===== config.mk =====
export PLATFORM = asap7
export DESIGN_NAME = ws2811_rx_decoder
export DESIGN_NICKNAME = d
export VERILOG_FILES = /design/src/rtl/ws2811_pkg.sv /design/src/rtl/ws2811_sync.sv /design/src/rtl/ws2811_rx_decoder.sv
export SDC_FILE = /design/constraint.sdc
export NUM_CORES = 1
export LEC_CHECK = 0
export CAP_MARGIN = 0
export CORE_ASPECT_RATIO = 1.2
export CORE_MARGIN = 1
export CORE_UTILIZATION = 60
export CORNER = BC
export CTS_CLUSTER_SIZE = 24
export DETAILED_ROUTE_END_ITERATION = 8
export DONT_BUFFER_PORTS = 1
export MAX_ROUTING_LAYER = M5
export PLACE_DENSITY_LB_ADDON = 0.15
export SLEW_MARGIN = 20
export SYNTH_ARGS = -nofsm -noshare
export SYNTH_HDL_FRONTEND = slang
export SYNTH_SLANG_ARGS = --single-unit

===== constraint.sdc =====
# times in ps, capacitances in fF
create_clock -name clk -period 360 [get_ports clk]
set_clock_uncertainty 5 [all_clocks]
set_input_delay 72 -clock clk [delete_from_list [all_inputs] [get_ports clk]]
set_output_delay 72 -clock clk [all_outputs]
set_load 5 [all_outputs]

===== src/rtl/ws2811_pkg.sv =====
// Shared WS2811 protocol definitions: receiver state encoding, default line
// timing at 50 MHz (common with the PWM encoder) and pixel geometry.
package ws2811_pkg;

  typedef enum logic [1:0] {
    RESYNC = 2'd0,
    IDLE   = 2'd1,
    HIGH   = 2'd2,
    LOW    = 2'd3
  } rx_state_t;

  localparam int CLK_HZ     = 50_000_000;
  localparam int T0H        = 17;
  localparam int T0L        = 40;
  localparam int T1H        = 35;
  localparam int T1L        = 28;
  localparam int TRESET     = 2500;
  localparam int PIXEL_BITS = 24;

  // Nominal high time, in clk cycles, of an encoded bit.
  function automatic int high_cycles(input logic b);
    return b ? T1H : T0H;
  endfunction

  // Nominal low time, in clk cycles, following an encoded bit.
  function automatic int low_cycles(input logic b);
    return b ? T1L : T0L;
  endfunction

endpackage


===== src/rtl/ws2811_sync.sv =====
// Two-flop synchronizer for the asynchronous WS2811 line, plus registered
// single-cycle rise/fall pulses aligned with the first cycle of the new level
// on s_din.
module ws2811_sync (
  input  logic clk,
  input  logic rst,
  input  logic din,
  output logic s_din,
  output logic rise,
  output logic fall
);

  logic meta;

  // Synchronize din and flag level changes of the synchronized line.
  always_ff @(posedge clk or posedge rst) begin
    if (rst) begin
      meta  <= 1'b0;
      s_din <= 1'b0;
      rise  <= 1'b0;
      fall  <= 1'b0;
    end else begin
      meta  <= din;
      s_din <= meta;
      rise  <= meta & ~s_din;
      fall  <= ~meta & s_din;
    end
  end

endmodule


===== src/rtl/ws2811_rx_decoder.sv =====
// WS2811 NRZ receiver: measures each high pulse, decodes 24-bit pixels MSB
// first, detects the frame-end reset gap and, in forwarding mode, captures
// only the first pixel and regenerates the rest of the frame on dout.
//
// state  | meaning
// RESYNC | waiting for a full reset gap before trusting the line
// IDLE   | line low between frames, waiting for the first bit
// HIGH   | measuring a high pulse
// LOW    | measuring the low time after a bit
module ws2811_rx_decoder
  import ws2811_pkg::*;
#(
  parameter int T_THRESH   = 25,
  parameter int T_MIN_HIGH = 5,
  parameter int T_MAX_HIGH = 60,
  parameter int T_RESET    = TRESET,
  parameter int FORWARD    = 0,
  parameter int PIX_W      = 10
) (
  input  logic                  clk,
  input  logic                  rst,
  input  logic                  din,
  output logic [PIXEL_BITS-1:0] pixel_data,
  output logic                  pixel_valid,
  output logic [PIX_W-1:0]      pixel_index,
  output logic                  frame_end,
  output logic                  err,
  output logic                  dout
);

  localparam int HW = $clog2(T_MAX_HIGH + 2);
  localparam int LW = $clog2(T_RESET + 1);
  localparam int BW = $clog2(PIXEL_BITS + 1);

  localparam logic [HW-1:0] HC_ONE    = HW'(1);
  localparam logic [HW-1:0] HC_MIN    = HW'(T_MIN_HIGH);
  localparam logic [HW-1:0] HC_THRESH = HW'(T_THRESH);
  localparam logic [HW-1:0] HC_MAX    = HW'(T_MAX_HIGH);
  localparam logic [HW-1:0] HC_SAT    = HW'(T_MAX_HIGH + 1);
  localparam logic [LW-1:0] LC_ONE    = LW'(1);
  localparam logic [LW-1:0] LC_RESET  = LW'(T_RESET);
  localparam logic [BW-1:0] BC_ONE    = BW'(1);
  localparam logic [BW-1:0] BC_LAST   = BW'(PIXEL_BITS - 1);
  localparam logic [PIX_W-1:0] IDX_ONE = PIX_W'(1);

  rx_state_t             state;
  logic                  s_din;
  logic                  rise;
  logic                  fall;
  logic [HW-1:0]         hcnt;
  logic [HW-1:0]         hcnt_inc;
  logic [LW-1:0]         lcnt;
  logic [LW-1:0]         lcnt_inc;
  logic [BW-1:0]         bitcnt;
  logic [PIXEL_BITS-1:0] shreg;
  logic [PIXEL_BITS-1:0] word_next;
  logic                  bit_val;
  logic [PIX_W-1:0]      idx_cnt;
  logic [PIX_W-1:0]      idx_inc;
  logic                  fwd;

  ws2811_sync u_sync (
    .clk   (clk),
    .rst   (rst),
    .din   (din),
    .s_din (s_din),
    .rise  (rise),
    .fall  (fall)
  );

  // Saturating counter increments and the word as it looks with the bit
  // currently being measured shifted in.
  always_comb begin
    hcnt_inc  = (hcnt == HC_SAT) ? hcnt : hcnt + HC_ONE;
    lcnt_inc  = (lcnt == LC_RESET) ? lcnt : lcnt + LC_ONE;
    idx_inc   = (idx_cnt == '1) ? idx_cnt : idx_cnt + IDX_ONE;
    bit_val   = (hcnt >= HC_THRESH);
    word_next = {shreg[PIXEL_BITS-2:0], bit_val};
  end

  // Receive state machine with registered strobes and pixel outputs.
  always_ff @(posedge clk or posedge rst) begin
    if (rst) begin
      state       <= RESYNC;
      hcnt        <= '0;
      lcnt        <= '0;
      bitcnt      <= '0;
      shreg       <= '0;
      idx_cnt     <= '0;
      fwd         <= 1'b0;
      pixel_data  <= '0;
      pixel_valid <= 1'b0;
      pixel_index <= '0;
      frame_end   <= 1'b0;
      err         <= 1'b0;
    end else begin
      pixel_valid <= 1'b0;
      frame_end   <= 1'b0;
      err         <= 1'b0;

      unique case (state)
        RESYNC: begin
          if (s_din) begin
            lcnt <= '0;
          end else begin
            lcnt <= lcnt_inc;
            if (lcnt_inc == LC_RESET) begin
              state <= IDLE;
            end
          end
        end

        IDLE: begin
          lcnt <= '0;
          if (rise) begin
            state       <= HIGH;
            hcnt        <= HC_ONE;
            bitcnt      <= '0;
            idx_cnt     <= '0;
            pixel_index <= '0;
            fwd         <= 1'b0;
          end
        end

        HIGH: begin
          if (fall) begin
            hcnt <= '0;
            lcnt <= LC_ONE;
            if (fwd) begin
              state <= LOW;
            end else if (hcnt < HC_MIN) begin
              err   <= 1'b1;
              state <= RESYNC;
              lcnt  <= '0;
            end else begin
              state <= LOW;
              shreg <= word_next;
              if (bitcnt == BC_LAST) begin
                bitcnt      <= '0;
                pixel_data  <= word_next;
                pixel_valid <= 1'b1;
                pixel_index <= idx_cnt;
                idx_cnt     <= idx_inc;
                fwd         <= (FORWARD != 0);
              end else begin
                bitcnt <= bitcnt + BC_ONE;
              end
            end
          end else if (!fwd && hcnt >= HC_MAX) begin
            // This cycle is high sample T_MAX_HIGH+1: the pulse is too long.
            err   <= 1'b1;
            state <= RESYNC;
            hcnt  <= '0;
            lcnt  <= '0;
          end else begin
            hcnt <= hcnt_inc;
          end
        end

        LOW: begin
          if (rise) begin
            state <= HIGH;
            hcnt  <= HC_ONE;
          end else begin
            lcnt <= lcnt_inc;
            if (lcnt_inc == LC_RESET) begin
              frame_end <= 1'b1;
              fwd       <= 1'b0;
              if (bitcnt != '0) begin
                // Partial pixel is dropped. The gap just seen already counts
                // as the resync gap, so RESYNC exits on the next low cycle.
                err    <= 1'b1;
                bitcnt <= '0;
                state  <= RESYNC;
              end else begin
                state <= IDLE;
              end
            end
          end
        end

        default: begin
          state <= RESYNC;
        end
      endcase
    end
  end

  // Regenerated line: one register behind s_din while forwarding.
  always_ff @(posedge clk or posedge rst) begin
    if (rst) begin
      dout <= 1'b0;
    end else begin
      dout <= (FORWARD != 0) && fwd && s_din;
    end
  end

endmodule

===== asap7_excerpts/config.mk =====
# Excerpt of asap7/config.mk
# A value set with ?= is a default, which the design's own settings replace.
export DONT_USE_CELLS          = *x1p*_ASAP7* *xp*_ASAP7*
export DONT_USE_CELLS          += SDF* ICG*
export IO_PLACER_H             ?= M4
export IO_PLACER_V             ?= M5
export PLACE_DENSITY ?= 0.60
export MIN_ROUTING_LAYER       ?= M2
export MIN_CLK_ROUTING_LAYER   ?= M4
export MAX_ROUTING_LAYER       ?= M7

===== asap7_excerpts/tech.lef =====
# Excerpt of asap7/lef/asap7_tech_1x_201209.lef
LAYER M1
  TYPE ROUTING ;
  DIRECTION VERTICAL ;
  PITCH 0.036 ;
  WIDTH 0.018 ;
END M1
LAYER M2
  TYPE ROUTING ;
  DIRECTION HORIZONTAL ;
  WIDTH 0.018 ;
  PITCH 0.045 0.036 ;
END M2
LAYER M3
  TYPE ROUTING ;
  DIRECTION VERTICAL ;
  PITCH 0.036 ;
  WIDTH 0.018 ;
END M3
LAYER M4
  TYPE ROUTING ;
  DIRECTION HORIZONTAL ;
  PITCH 0.048 ;
  WIDTH 0.024 ;
END M4
LAYER M5
  TYPE ROUTING ;
  DIRECTION VERTICAL ;
  PITCH 0.048 ;
  WIDTH 0.024 ;
END M5
LAYER M6
  TYPE ROUTING ;
  DIRECTION HORIZONTAL ;
  PITCH 0.064 ;
  WIDTH 0.032 ;
END M6
LAYER M7
  TYPE ROUTING ;
  DIRECTION VERTICAL ;
  PITCH 0.064 ;
  WIDTH 0.032 ;
  TYPE ROUTING ;
  DIRECTION VERTICAL ;
END M7
# Excerpt of asap7/lef/asap7sc7p5t_28_R_1x_220121a.lef
SITE asap7sc7p5t
  CLASS CORE ;
  SIZE 0.054 BY 0.270 ;
END asap7sc7p5t

===== asap7_excerpts/setRC.tcl =====
# Excerpt of asap7/setRC.tcl
# kohm/um and fF/um, for estimates until the routed wires are extracted.
set_layer_rc -layer M2 -resistance 4.62311E-02 -capacitance 1.84542E-01
set_layer_rc -layer M3 -resistance 3.63251E-02 -capacitance 1.53955E-01
set_layer_rc -layer M4 -resistance 2.03083E-02 -capacitance 1.89434E-01
set_layer_rc -layer M5 -resistance 1.93005E-02 -capacitance 1.71593E-01
set_layer_rc -layer M6 -resistance 1.18619E-02 -capacitance 1.76146E-01
set_layer_rc -layer M7 -resistance 1.25311E-02 -capacitance 1.47030E-01
set_wire_rc -signal -resistance 3.23151E-02 -capacitance 1.73323E-01
set_wire_rc -clock -resistance 5.13971E-02 -capacitance 1.44549E-01

===== asap7_excerpts/cells.lib =====
/* Parts of the Liberty data used for synthesis and timing (excerpt, values as in the source).
   Cells: for some kinds of gate, the type with the most instances after synthesis of the first run.
   Some cells of the worst setup path after layout of the first run are included. Delay tables are
   given for some arcs of that path, cut to the rows and columns near its slews and loads. Of an
   arc's conditions, only those that set its delay on the path are kept. Units and nominal
   conditions, the same in each file, are given once. Everything else is left out. */
/* asap7/lib/NLDM/asap7sc7p5t_INVBUF_RVT_FF_nldm_220122.lib.gz */
library (asap7sc7p5t_INVBUF_RVT_FF_nldm_211120) {
  delay_model : table_lookup;
  capacitive_load_unit (1,ff);
  leakage_power_unit : "1pW";
  time_unit : "1ps";
  voltage_unit : "1V";
  input_threshold_pct_fall : 50;
  input_threshold_pct_rise : 50;
  nom_temperature : 0;
  nom_voltage : 0.77;
  output_threshold_pct_fall : 50;
  output_threshold_pct_rise : 50;
  slew_lower_threshold_pct_fall : 10;
  slew_lower_threshold_pct_rise : 10;
  slew_upper_threshold_pct_fall : 90;
  slew_upper_threshold_pct_rise : 90;
  operating_conditions (PVT_0P77V_0C) {
    process : 1;
    temperature : 0;
    voltage : 0.77;
  }
  cell (INVx1_ASAP7_75t_R) {
    area : 0.04374;
    leakage_power () {
      value : 32.6162;
    }
    pin (Y) {
      direction : output;
      function : "!A";
    }
    pin (A) {
      direction : input;
      capacitance : 0.683716;
    }
  }
}
/* asap7/lib/NLDM/asap7sc7p5t_OA_RVT_FF_nldm_211120.lib.gz */
library (asap7sc7p5t_OA_RVT_FF_nldm_211120) {
  lu_table_template (delay_template_7x7_x1) {
    variable_1 : input_net_transition;
    variable_2 : total_output_net_capacitance;
  }
  cell (OA31x2_ASAP7_75t_R) {
    area : 0.2187;
    pin (Y) {
      direction : output;
      function : "(A1 * B1) + (A2 * B1) + (A3 * B1)";
      timing () {
        related_pin : "B1";
        timing_sense : positive_unate;
        timing_type : combinational;
        when : "(A1 * !A2 * !A3)";
        cell_fall (delay_template_7x7_x1) {
          index_1 ("20, 40");
          index_2 ("5.76, 11.52, 23.04, 46.08");
          values ( \
            "31.5965, 39.3382, 53.3032, 80.2016", \
            "38.0331, 45.8319, 59.8062, 86.7045" \
          );
        }
      }
    }
    pin (A1) {
      direction : input;
      capacitance : 0.976859;
    }
    pin (A2) {
      direction : input;
      capacitance : 0.981166;
    }
    pin (A3) {
      direction : input;
      capacitance : 1.15869;
    }
    pin (B1) {
      direction : input;
      capacitance : 0.556164;
    }
  }
}
/* asap7/lib/NLDM/asap7sc7p5t_SIMPLE_RVT_FF_nldm_211120.lib.gz */
library (asap7sc7p5t_SIMPLE_RVT_FF_nldm_250407) {
  lu_table_template (delay_template_7x7) {
    variable_1 : input_net_transition;
    variable_2 : total_output_net_capacitance;
  }
  cell (AND2x2_ASAP7_75t_R) {
    area : 0.08748;
    pin (Y) {
      direction : output;
      function : "(A * B)";
      timing () {
        related_pin : "B";
        timing_sense : positive_unate;
        timing_type : combinational;
        cell_rise (delay_template_7x7) {
          index_1 ("5, 10, 20");
          index_2 ("1.44, 2.88");
          values ( \
            "14.5526, 17.064", \
            "16.0074, 18.5079", \
            "18.674, 21.1732" \
          );
        }
      }
    }
    pin (A) {
      direction : input;
      capacitance : 0.565527;
    }
    pin (B) {
      direction : input;
      capacitance : 0.577011;
    }
  }
  cell (AND3x1_ASAP7_75t_R) {
    area : 0.08748;
    cell_leakage_power : 64.4823;
    leakage_power () {
      value : 64.4823;
    }
    pin (Y) {
      direction : output;
      function : "(A * B * C)";
    }
    pin (A) {
      direction : input;
      capacitance : 0.653322;
    }
    pin (B) {
      direction : input;
      capacitance : 0.612447;
    }
    pin (C) {
      direction : input;
      capacitance : 0.645417;
    }
  }
  cell (NAND2x2_ASAP7_75t_R) {
    area : 0.1458;
    pin (Y) {
      direction : output;
      function : "(!A) + (!B)";
      timing () {
        related_pin : "B";
        timing_sense : negative_unate;
        timing_type : combinational;
        cell_fall (delay_template_7x7) {
          index_1 ("20, 40, 80");
          index_2 ("5.76, 11.52");
          values ( \
            "13.9841, 20.1783", \
            "17.5801, 25.558", \
            "21.7986, 32.4248" \
          );
        }
      }
    }
    pin (A) {
      direction : input;
      capacitance : 2.09909;
    }
    pin (B) {
      direction : input;
      capacitance : 2.22176;
    }
  }
  cell (NOR2x1_ASAP7_75t_R) {
    area : 0.08748;
    pin (Y) {
      direction : output;
      function : "(!A * !B)";
      timing () {
        related_pin : "A";
        timing_sense : negative_unate;
        timing_type : combinational;
        cell_rise (delay_template_7x7) {
          index_1 ("20, 40, 80, 160");
          index_2 ("1.44, 2.88, 5.76, 11.52");
          values ( \
            "12.0373, 16.2116, 23.694, 38.4751", \
            "14.7139, 19.708, 28.227, 43.2802", \
            "18.1744, 24.5239, 34.8944, 52.2046", \
            "22.3245, 30.7872, 44.084, 65.2124" \
          );
        }
      }
    }
    pin (A) {
      direction : input;
      capacitance : 1.08944;
    }
    pin (B) {
      direction : input;
      capacitance : 1.10419;
    }
  }
  cell (XOR2x2_ASAP7_75t_R) {
    area : 0.16038;
    pin (Y) {
      direction : output;
      function : "(A * !B) + (!A * B)";
      timing () {
        related_pin : "B";
        timing_sense : non_unate;
        timing_type : combinational;
        cell_rise (delay_template_7x7) {
          index_1 ("10, 20, 40, 80");
          index_2 ("1.44, 2.88");
          values ( \
            "25.3921, 28.0178", \
            "28.3523, 30.9757", \
            "32.7811, 35.3928", \
            "39.2371, 41.8523" \
          );
        }
      }
    }
    pin (A) {
      direction : input;
      capacitance : 0.995826;
    }
    pin (B) {
      direction : input;
      capacitance : 1.08174;
    }
  }
}
/* asap7/lib/NLDM/asap7sc7p5t_SEQ_RVT_FF_nldm_220123.lib */
library (asap7sc7p5t_SEQ_RVT_FF_nldm_220123) {
  lu_table_template (delay_template_7x7) {
    variable_1 : input_net_transition;
    variable_2 : total_output_net_capacitance;
  }
  cell (DFFASRHQNx1_ASAP7_75t_R) {
    area : 0.37908;
    leakage_power () {
      value : 190.671;
    }
    pin (QN) {
      direction : output;
      function : "IQN";
      timing () {
        related_pin : "CLK";
        timing_sense : non_unate;
        timing_type : rising_edge;
        cell_fall (delay_template_7x7) {
          index_1 ("20, 40");
          index_2 ("5.76, 11.52, 23.04");
          values ( \
            "60.73, 76.2625, 103.966", \
            "64.8754, 80.4174, 108.155" \
          );
        }
      }
    }
    pin (CLK) {
      direction : input;
      capacitance : 0.503152;
    }
    pin (D) {
      direction : input;
      capacitance : 0.623429;
    }
    pin (RESETN) {
      direction : input;
      capacitance : 0.802909;
    }
    pin (SETN) {
      direction : input;
      capacitance : 1.16446;
    }
    ff (IQN,IQNN) {
      clear : "!SETN";
      clocked_on : "CLK";
      next_state : "!D";
      preset : "!RESETN";
    }
  }
}

The excerpt's cells in the synthesized netlist of the first run
Instances and area
  DFFASRHQNx1: number 99, total area 37.529 um^2
  INVx1: number 62, total area 2.712 um^2
  AND3x1: number 38, total area 3.324 um^2
  AND2x2: number 15, total area 1.312 um^2
  NOR2x1: number 10, total area 0.875 um^2
  XOR2x2: number 2, total area 0.321 um^2
  OA31x2: number 1, total area 0.219 um^2
  NAND2x2: number 1, total area 0.146 um^2
  other types (32): number 254, total area 25.821 um^2
  total: number 482, total area 72.258 um^2

Slew, load and delay along the final worst setup path of the first run
With extracted wires. A load is pins plus wire; the timer also models wire resistance, so a delay can differ from the table's value at that load.
Start of the path
  kind: reg-to-reg
  launch clock arrival: 48.4 ps
Arc by arc
  DFFASRHQNx1: timing arc CLK -> QN, transitions rise -> fall, wire delay to the input 0.0 ps, slew at the input 20.6 ps, fanout 13, load 10.95 fF, arc delay 74.1 ps, output arrival 122.5 ps
  NOR2x1: timing arc A -> Y, transitions fall -> rise, wire delay to the input 1.3 ps, slew at the input 68.4 ps, fanout 3, load 4.40 fF, arc delay 28.2 ps, output arrival 152.0 ps
  NAND2x2: timing arc B -> Y, transitions rise -> fall, wire delay to the input 0.2 ps, slew at the input 38.5 ps, fanout 9, load 6.88 fF, arc delay 18.3 ps, output arrival 170.6 ps
  OA31x2: timing arc B1 -> Y, transitions fall -> fall, wire delay to the input 1.2 ps, slew at the input 26.6 ps, fanout 18, load 13.75 fF, arc delay 42.9 ps, output arrival 214.7 ps
  OR5x1: timing arc D -> Y, transitions fall -> fall, wire delay to the input 1.6 ps, slew at the input 42.6 ps, fanout 2, load 2.32 fF, arc delay 42.9 ps, output arrival 259.3 ps
  XOR2x2: timing arc B -> Y, transitions fall -> rise, wire delay to the input 0.2 ps, slew at the input 20.6 ps, fanout 1, load 0.64 fF, arc delay 27.0 ps, output arrival 286.5 ps
  AND2x2: timing arc B -> Y, transitions rise -> rise, wire delay to the input 0.0 ps, slew at the input 6.9 ps, fanout 1, load 0.66 fF, arc delay 13.7 ps, output arrival 300.3 ps
At the end point
  data arrival time: 300.3 ps
  data required time: 391.7 ps
  slack: 91.4 ps

==> flow_metrics.py, run 1 <==
metrics = {
    "grt": {
        "grtUsagem2_pct": 19.3,
        "grt_pass1_vias": 4267,
        "gr-max-usage-layer": "M2",
        "grt_pass1_wl_um": 1940,
        "grt_usage_pct": 11.1,
        "m3_usage_pct": 18.5,
        "grt_max_degree": 100,
        "grtUsagem4_pct": 1.84,
        "grt_remaining_overflow": 0,
    },
    "power_and_ir_drop": {
        "intPower_uw": 353,
        "peakVddDrop_uv": 2860,
        "power_uw": 527,
        "combPwrFrac_pct": 6.2,
        "p_sw_uw": 175,
        "p_clk_share_pct": 48.0,
        "p_seq_share_pct": 45.8,
        "power_leakage_uw": 0.0365,
        "power_density_nw_per_um2": 6620,
        "switching_share_pct": 33.1,
    },
    "finish": {
        "n_antenna_cell": 0,
        "postLayoutCoreUtil_pct": 67.1,
        "nets": 574,
        "drive_above_1_share_pct": 16.1,
        "syn2layout_area_growth_pct": 10.2,
    },
    "synthesis": {
        "synthTopCellsByCount": "DFFASRHQNx1 (99), INVx1 (62), AND3x1 (38)",
        "synthCells": 482,
        "ys_ff_latch": 99,
        "synth.yosys.seq_area_share_pct": 51.9,
        "synthAdderAreaFrac_pct": 0,
        "synthArstFlopShare_pct": 100,
        "synth.most_common_cell": "DFFASRHQNx1",
        "synth_comb_area_leader": "simple AND/OR/NAND/NOR gates",
        "ys_top_cells_by_area": "DFFASRHQNx1 (52%), OA21x2 (5.2%), AOI21x1 (4.8%)",
        "synthXorXnorAreaFrac_pct": 1.13,
        "synthSimpleGateAreaFrac_pct": 20.7,
        "yosys.area.top_type": "DFFASRHQNx1",
        "avgSynthCellArea_um2": 0.150,
        "yosysUniqueCellTypes": 40,
        "netlist_area_um2": 72.3,
        "synth_top_area_share_pct": 51.9,
        "yosys_warnings": 1,
        "synth-compound-area-share_pct": 19.2,
        "synthFlopType": "DFFASRHQNx1",
    },
    "detailed_routing": {
        "routed_wl_um": 1140,
        "ant_nets": 0,
        "drtPass1Iterations": 4,
        "vias_per_cell": 6.87,
        "initialDrtViolationCount": 116,
        "drc_errors": 0,
        "wl_per_cell_um": 1.72,
        "via_count": 4562,
    },
    "cts": {
        "clockBufferDepth": 2,
        "post_cts_resized": 0,
        "ctsHoldBuffers": 0,
        "clock_sinks": 99,
        "htreeDepth": 3,
        "clk_pin_slew_ps": 21,
        "numCtsBuffers": 9,
        "cts_setup_buffers": 0,
        "root_buffer": "BUFx4",
        "cts_tree": "done",
        "insertion_delay_ps": 49,
    },
    "critical_path": {
        "critPathMaxFanout": 18,
        "cp-start-kind": "flop",
        "critPathCaptureType": "flop",
        "criticalPathCategory": "reg2reg",
        "crit_family": "simple AND/OR/NAND/NOR gates",
        "critical-path-max-stage-delay_ps": 74,
        "cp_num_buf_inv": 0,
        "critPathSlowestCell": "DFFASRHQNx1",
        "worstPathCellList": "NOR2x1 > NAND2x2 > OA31x2 > OR5x1 > XOR2x2 > AND2x2",
        "worstPathArrival_ps": 300,
        "crit_required_ps": 392,
    },
    "die": {
        "start_util_pct": 60.9,
        "core_area_um2": 119,
        "die_area_um2": 168,
        "die_h_um": 14.0,
        "ioPinCount": 41,
        "num_rows": 44,
        "die_w_um": 12.0,
    },
    "flow_run": {
        "cap_violations": 0,
    },
    "sta": {
        "tns_ps": 0,
        "timing.final.crit_share_pct": 74.6,
        "report.final.hold_viol_count": 0,
        "rsz0062_at_grt": "no",
        "tightestPinTransition_ps": 162,
        "slew_headroom_pct": 49.3,
        "finalMaxSlewViolations": 0,
        "fmax_ghz": 3.72,
        "setup_viol": 0,
        "period_minus_slack_ps": 269,
    },
    "placed_design": {
        "hpwl_um": 803,
        "globalplace.congestion": 0.574,
        "portBuffers": 0,
    },
    "min_path": {
        "hp-class": "in2reg",
    },
    "run_status": {
        "status": "completed",
    },
}
kinds of logic after synthesis:
group | count (synthesis)
and+or+nand+nor | 162
DFF | 99
xor gates and xnor gates | 5
AOI/OAI and AO/OA | 125
other | 2
buffers and inverters | 89
area by class of cell:
cell class / count / area (um^2)
tie cells: 100 / 4.37
flip-flops and latches: 99 / 37.5
clock buffers: 12 / 1.50
clock inverters: 4 / 0.569
repair buffers: 6 / 0.642
multi-input cells: 292 / 29.6
fillers: 631 / 39.1
well taps: 88 / 2.57
inverters: 63 / 2.78
worst register-to-register path, stage by stage, from the launching register on:
cell,delay (ps)
DFFASRHQNx1,74
NOR2x1,30
NAND2x2,19
OA31x2,44
OR5x1,45
XOR2x2,27
AND2x2,14
cells in the final DEF, fill, tap and decap left out, types with 5 or more instances in the layout:
cell / instances
AND3x1: 38
AO21x1: 21
AND2x2: 15
TIEHIx1: 99
OR3x1: 30
BUFx4: 9
NOR2x1: 10
OAI21x1: 22
DFFASRHQNx1: 99
OR4x1: 7
OR2x2: 5
OA21x2: 37
AOI21x1: 30
AND4x1: 8
NAND2x1: 36
INVx1: 61
per-stage QoR:
step / hold slack (ps) / worst slack (ps) / instance area (um^2) / std cells
after floorplan: 28.9 / 101 / 76.5 / 580
after global placement: 30.9 / 99.5 / 77.5 / 648
after detailed placement: 30.9 / 95.8 / 77.5 / 648
after CTS: 2.75 / 92.4 / 79.6 / 664
after global routing: 1.50 / 84.0 / 79.6 / 664
final: 3.70 / 91.4 / 79.6 / 664
registers in the layout, summed over array words and instances (netlist names):
| signal | cells |
|---|---|
| pixel_data | 24 |
| state | 2 |
| bitcnt | 5 |
| u_sync.meta | 1 |
| hcnt | 6 |
| shreg | 23 |
| err | 1 |
| frame_end | 1 |
| pixel_index | 10 |
| u_sync.fall | 1 |
| idx_cnt | 10 |
| pixel_valid | 1 |
| u_sync.s_din | 1 |
| lcnt | 12 |
| u_sync.rise | 1 |
power groups by stage:
stage               combinational, uW  sequential (uW)  clock [uW]
floorplan                        41.0              244           0
global placement                 32.1              249           0
detailed placement               32.6              249           0
CTS                              32.5              242         255
global route                     35.4              242         266
finish                           32.9              242         253
layer usage:
metal	part of all wire [%]	vias up	wire length [um]
M2	36	2594	411
M6	0	0	0
M5	2.3	0	26
M4	7.7	35	88
M3	54	232	612
M1	-	1701	-
M7	0	-	0
path summary, 6_finish.rpt:
check / cells after the start / endpoint / slack [ps] / from
max in group asynchronous: 2 / idx_cnt[4] / 275 / rst
worst max register to register: 6 / idx_cnt[3] / 91 / state[0]
worst max-delay path: 6 / idx_cnt[3] / 91 / state[0]
worst min register to register: 1 / u_sync.s_din / 29 / u_sync.meta
min in group asynchronous: 2 / pixel_data[20] / 22 / rst
worst min-delay path: 0 / u_sync.meta / 4 / din
No activity file was read; power rests on OpenSTA's default activity.
==> run 2: changes to the inputs <==
clock period = 260 ps   (was 360 ps; I/O delays follow)
==> flow_metrics.py, run 2 (synthesized netlist as in run 1, its figures left out) <==
metrics = {
    "finish": {
        "top_register": "pixel_data",
        "fillCellCount": 640,
        "drive_above_1_share_pct": 18.5,
        "postLayoutCellArea_um2": 80.7,
        "syn2layout_area_growth_pct": 11.7,
        "largest_reg_flops": 24,
        "n_antenna_cell": 0,
        "nets": 591,
        "final_cell_mix": "DFFASRHQNx1 (99), TIEHIx1 (99), INVx1 (61)",
        "reg.largest.list": "pixel_data (24), shreg (23), lcnt (12)",
    },
    "cts": {
        "root_buffer": "BUFx4",
        "htreeDepth": 3,
        "clock_sinks": 99,
        "post_cts_resized": 0,
        "clk_pin_slew_ps": 22,
        "clockBufferDepth": 2,
        "insertion_delay_ps": 50,
        "numCtsBuffers": 9,
        "cts_tree": "done",
    },
    "placed_design": {
        "place_area_um2": 78.8,
        "globalplace.congestion": 0.609,
        "pre_cts_ws_ps": 28.0,
        "hpwl_um": 868,
        "portBuffers": 0,
    },
    "detailed_routing": {
        "via_count": 4639,
        "initialDrtViolationCount": 131,
        "drc_errors": 0,
        "drtPass1Iterations": 5,
        "routed_wl_um": 1180,
        "vias_per_cell": 6.81,
        "wl_per_cell_um": 1.73,
        "ant_nets": 0,
    },
    "power_and_ir_drop": {
        "power_density_nw_per_um2": 8640,
        "peakVddDrop_uv": 3940,
        "power_leakage_uw": 0.0380,
    },
    "critical_path": {
        "cp-start-kind": "flop",
        "criticalPathCategory": "reg2reg",
        "worstPathArrival_ps": 269,
        "critPathCaptureType": "flop",
        "critPathMaxFanout": 8,
        "crit_required_ps": 290,
    },
    "die": {
        "die_h_um": 14.0,
        "start_util_pct": 60.9,
        "ioPinCount": 41,
        "die_w_um": 12.0,
        "die_area_um2": 168,
        "num_rows": 44,
        "core_area_um2": 119,
    },
    "sta": {
        "timing.final.crit_share_pct": 91.8,
        "finalMaxSlewViolations": 0,
        "tightestPinTransition_ps": 89.3,
        "setup_viol": 0,
        "report.final.hold_viol_count": 0,
        "fmax_ghz": 4.19,
        "slew_headroom_pct": 72.1,
        "period_minus_slack_ps": 239,
        "tns_ps": 0,
        "rsz0062_at_grt": "no",
        "setup_ws_ps": 21.3,
    },
    "grt": {
        "grt_pass1_wl_um": 2020,
        "grt_pass1_vias": 4302,
        "grt_usage_pct": 11.7,
        "grt_remaining_overflow": 0,
        "grt_max_degree": 50,
    },
    "flow_run": {
        "cap_violations": 0,
    },
    "run_status": {
        "status": "completed",
    },
    "min_path": {
        "hp-class": "in2reg",
    },
}
[run 2: cell count changes in the layout (fill, tap and decap cells not counted)]
cell	before	now
BUFx2	0	4
BUFx8	2	0
INVx3	2	1
INVx4	0	2
BUFx3	4	18
BUFx12	1	0
INVx5	1	2
[run 2: worst max-delay path, cell delays in order, from the launching register on]
cell	delay (ps)
DFFASRHQNx1	56
OR4x1	49
OR2x6	30
XNOR2x1	16
AND5x1	25
OA21x2	29
OAI22x1	12
[run 2: worst paths after layout]
| path | depth (start not counted) | slack [ps] | endpoint | startpoint |
|---|---|---|---|---|
| setup / recovery | 6 | 21 | bitcnt[1] | lcnt[2] |
| hold / removal | 2 | 7 | u_sync.meta | din |
| setup reg to reg | 6 | 21 | bitcnt[1] | lcnt[2] |
| hold reg to reg | 1 | 31 | u_sync.s_din | u_sync.meta |
| max in group asynchronous | 3 | 162 | hcnt[4] | rst |
| min in group asynchronous | 2 | 9 | lcnt[0] | rst |
[run 2: metrics by stage]
step	power [uW]	utilization [%]	hold slack [ps]	std cells
6_report	697	68.0	6.64	681
4_1_cts	701	68.0	5.62	681
3_3_place_gp	396	66.4	30.4	662
2_1_floorplan	395	-	28.9	580
5_1_grt	719	68.0	4.58	681
3_5_place_dp	397	66.4	31.2	662
[run 2: final cells by class]
| cell class | count | area, um^2 | area share [%] |
|---|---|---|---|
| tap | 88 | 2.57 | 3.18 |
| multi-input combinational | 292 | 29.6 | 36.7 |
| tie | 100 | 4.37 | 5.42 |
| clock inverter | 6 | 0.773 | 0.957 |
| clock buffer | 10 | 0.991 | 1.23 |
| timing repair buffer | 23 | 2.08 | 2.58 |
| sequential | 99 | 37.5 | 46.5 |
| inverter | 63 | 2.78 | 3.45 |
[run 2: timing repair]
item | 4_1_cts | 5_1_grt
hold endpoints to repair | 8 | 0
hold buffers | 3 | 0
endpoints found under the setup margin | 0 | 0
setup buffers | 0 | 0
[run 2: per-layer routing]
metal	wire [um]	vias up	GRT usage (%)
M1	-	1734	-
M2	422	2633	19.9
M3	635	233	19.5
M4	93	39	2.07
M5	30	0	2.23
M6	0	0	-
M7	0	-	-
[run 2: report_power, final]
group	internal (uW)	switching, uW
Clock	105	204
Combinational	17.1	42.9
Sequential	322	5.34
Total	445	252
==> run 3: changes to the inputs <==
SYNTH_HIERARCHICAL = 1   (was unset)
SYNTH_MINIMUM_KEEP_SIZE = 0   (was unset)
==> flow_metrics.py, run 3 <==
metrics = {
    "sta": {
        "finalMaxSlewViolations": 0,
        "tightestPinTransition_ps": 112,
        "report.final.hold_viol_count": 0,
        "fmax_ghz": 3.88,
        "timing.final.crit_share_pct": 99.1,
        "period_minus_slack_ps": 258,
        "setup_viol": 0,
        "slew_headroom_pct": 65.0,
    },
    "die": {
        "core_area_um2": 121,
        "die_h_um": 14.2,
        "ioPinCount": 41,
        "die_area_um2": 173,
        "num_rows": 44,
        "start_util_pct": 61.9,
        "die_w_um": 12.2,
    },
    "cts": {
        "clk_pin_slew_ps": 22,
        "numCtsBuffers": 9,
        "cts_tree": "done",
        "clockBufferDepth": 2,
        "htreeDepth": 3,
        "root_buffer": "BUFx4",
        "clock_sinks": 99,
        "insertion_delay_ps": 49,
    },
    "synthesis": {
        "synth.yosys.seq_area_share_pct": 50.3,
        "yosysUniqueCellTypes": 39,
        "ys_top_cells_by_area": "DFFASRHQNx1 (50%), OA21x2 (5.2%), AND3x1 (4.8%)",
        "ys_ff_latch": 99,
        "yosys.area.top_type": "DFFASRHQNx1",
        "synthCells": 506,
        "netlist_area_um2": 74.6,
        "synthTopCellsByCount": "DFFASRHQNx1 (99), INVx1 (63), AND3x1 (41)",
        "synthArstFlopShare_pct": 100,
        "synth.most_common_cell": "DFFASRHQNx1",
        "avgSynthCellArea_um2": 0.147,
        "yosys_warnings": 33,
        "synth_top_area_share_pct": 50.3,
        "synthFlopType": "DFFASRHQNx1",
    },
    "grt": {
        "grt_max_degree": 38,
        "grt_remaining_overflow": 0,
        "grt_usage_pct": 11.7,
        "grt_pass1_vias": 4549,
        "grt_pass1_wl_um": 2080,
    },
    "detailed_routing": {
        "drtPass1Iterations": 4,
        "drc_errors": 0,
        "vias_per_cell": 6.93,
        "wl_per_cell_um": 1.74,
        "initialDrtViolationCount": 134,
        "routed_wl_um": 1240,
        "ant_nets": 0,
        "via_count": 4934,
    },
    "finish": {
        "final_cell_mix": "DFFASRHQNx1 (99), TIEHIx1 (99), INVx1 (62)",
        "n_antenna_cell": 0,
        "drive_above_1_share_pct": 21.2,
        "reg.largest.list": "pixel_data (24), shreg (23), lcnt (12)",
        "top_register": "pixel_data",
        "syn2layout_area_growth_pct": 12.1,
        "postLayoutCoreUtil_pct": 69.4,
        "fillCellCount": 611,
        "largest_reg_flops": 24,
        "postLayoutCellArea_um2": 83.6,
        "nets": 624,
    },
    "flow_run": {
        "cap_violations": 0,
    },
    "critical_path": {
        "cp-start-kind": "flop",
        "cp_num_buf_inv": 0,
        "crit_family": "simple AND/OR/NAND/NOR gates",
        "crit_required_ps": 291,
        "worstPathCellList": "OR5x1 > OR3x1 > OR5x1 > NAND2x2 > OR3x1 > AND3x1",
        "critPathMaxFanout": 6,
        "critPathCaptureType": "flop",
        "criticalPathCategory": "reg2reg",
        "critical-path-max-stage-delay_ps": 51,
        "critPathSlowestCell": "OR5x1",
        "worstPathArrival_ps": 288,
    },
    "power_and_ir_drop": {
        "power_density_nw_per_um2": 8140,
        "power_leakage_uw": 0.0415,
        "peakVddDrop_uv": 4990,
    },
    "placed_design": {
        "portBuffers": 0,
        "hpwl_um": 890,
        "place_area_um2": 81.8,
        "globalplace.congestion": 0.579,
    },
    "run_status": {
        "status": "completed",
    },
    "min_path": {
        "hp-class": "in2async",
    },
}
-- run 3: path summary, 6_finish.rpt --
path                                   to  slack [ps]  depth (start not counted)      startpoint
max                            idx_cnt[7]           2                          6      idx_cnt[4]
min                               hcnt[1]         0.2                          1             rst
max reg2reg                    idx_cnt[7]           2                          6      idx_cnt[4]
min reg2reg                pixel_index[4]          33                          1  pixel_index[4]
max in group asynchronous      idx_cnt[1]         165                          2             rst
min in group clk              u_sync/meta           8                          2             din
-- run 3: metal layers --
layer  wire (um)  vias up  track usage (%)
M7             0        -                -
M6             0        0                -
M5            26        0             1.97
M4            93       37             2.02
M3           657      259             19.2
M2           463     2806             20.7
M1             -     1832                -
-- run 3: layout make-up --
class / instances / area [um^2] / share of cell area [%]
Clock inverter: 2 / 0.175 / 0.209
Sequential cell: 99 / 37.5 / 44.9
Timing Repair Buffer: 39 / 3.53 / 4.22
Tap cell: 88 / 2.57 / 3.07
Tie cell: 100 / 4.37 / 5.23
Multi-Input combinational cell: 307 / 31.4 / 37.5
Clock buffer: 12 / 1.14 / 1.36
Inverter: 65 / 2.95 / 3.52
-- run 3: per-stage QoR --
stage	instances	setup WS, ps	hold slack (ps)	power [uW]	TNS, ps
after floorplan	603	6.02	31.9	400	0
after global placement	692	11.7	32.7	404	0
after detailed placement	692	6.76	33.1	405	0
after CTS	710	3.04	2.96	685	0
after global routing	712	-0.594	1.16	704	-0.594
final	712	2.34	0.173	681	0
-- run 3: power by group --
part | internal (uW) | switching [uW]
Combinational | 21.2 | 46.8
Sequential | 323 | 6.17
Clock | 103 | 181
Total | 447 | 234
-- run 3: timing repair --
action / CTS / global route
setup buffers: 0 / 2
hold buffers: 4 / 0
hold endpoints to repair: 5 / 0
endpoints found under the setup margin: 0 / 2
resized for setup: 0 / 2
-- run 3: kinds of logic (layout without fill, tap and decap cells) --
logic type	count (synthesis)	in the layout	synth area share (%)
compound gates	137	137	20.2
xor+xnor	5	5	1.07
buf+inv	97	118	7.56
flops	99	99	50.3
other cells	3	100	0.176
simple gates	165	165	20.7
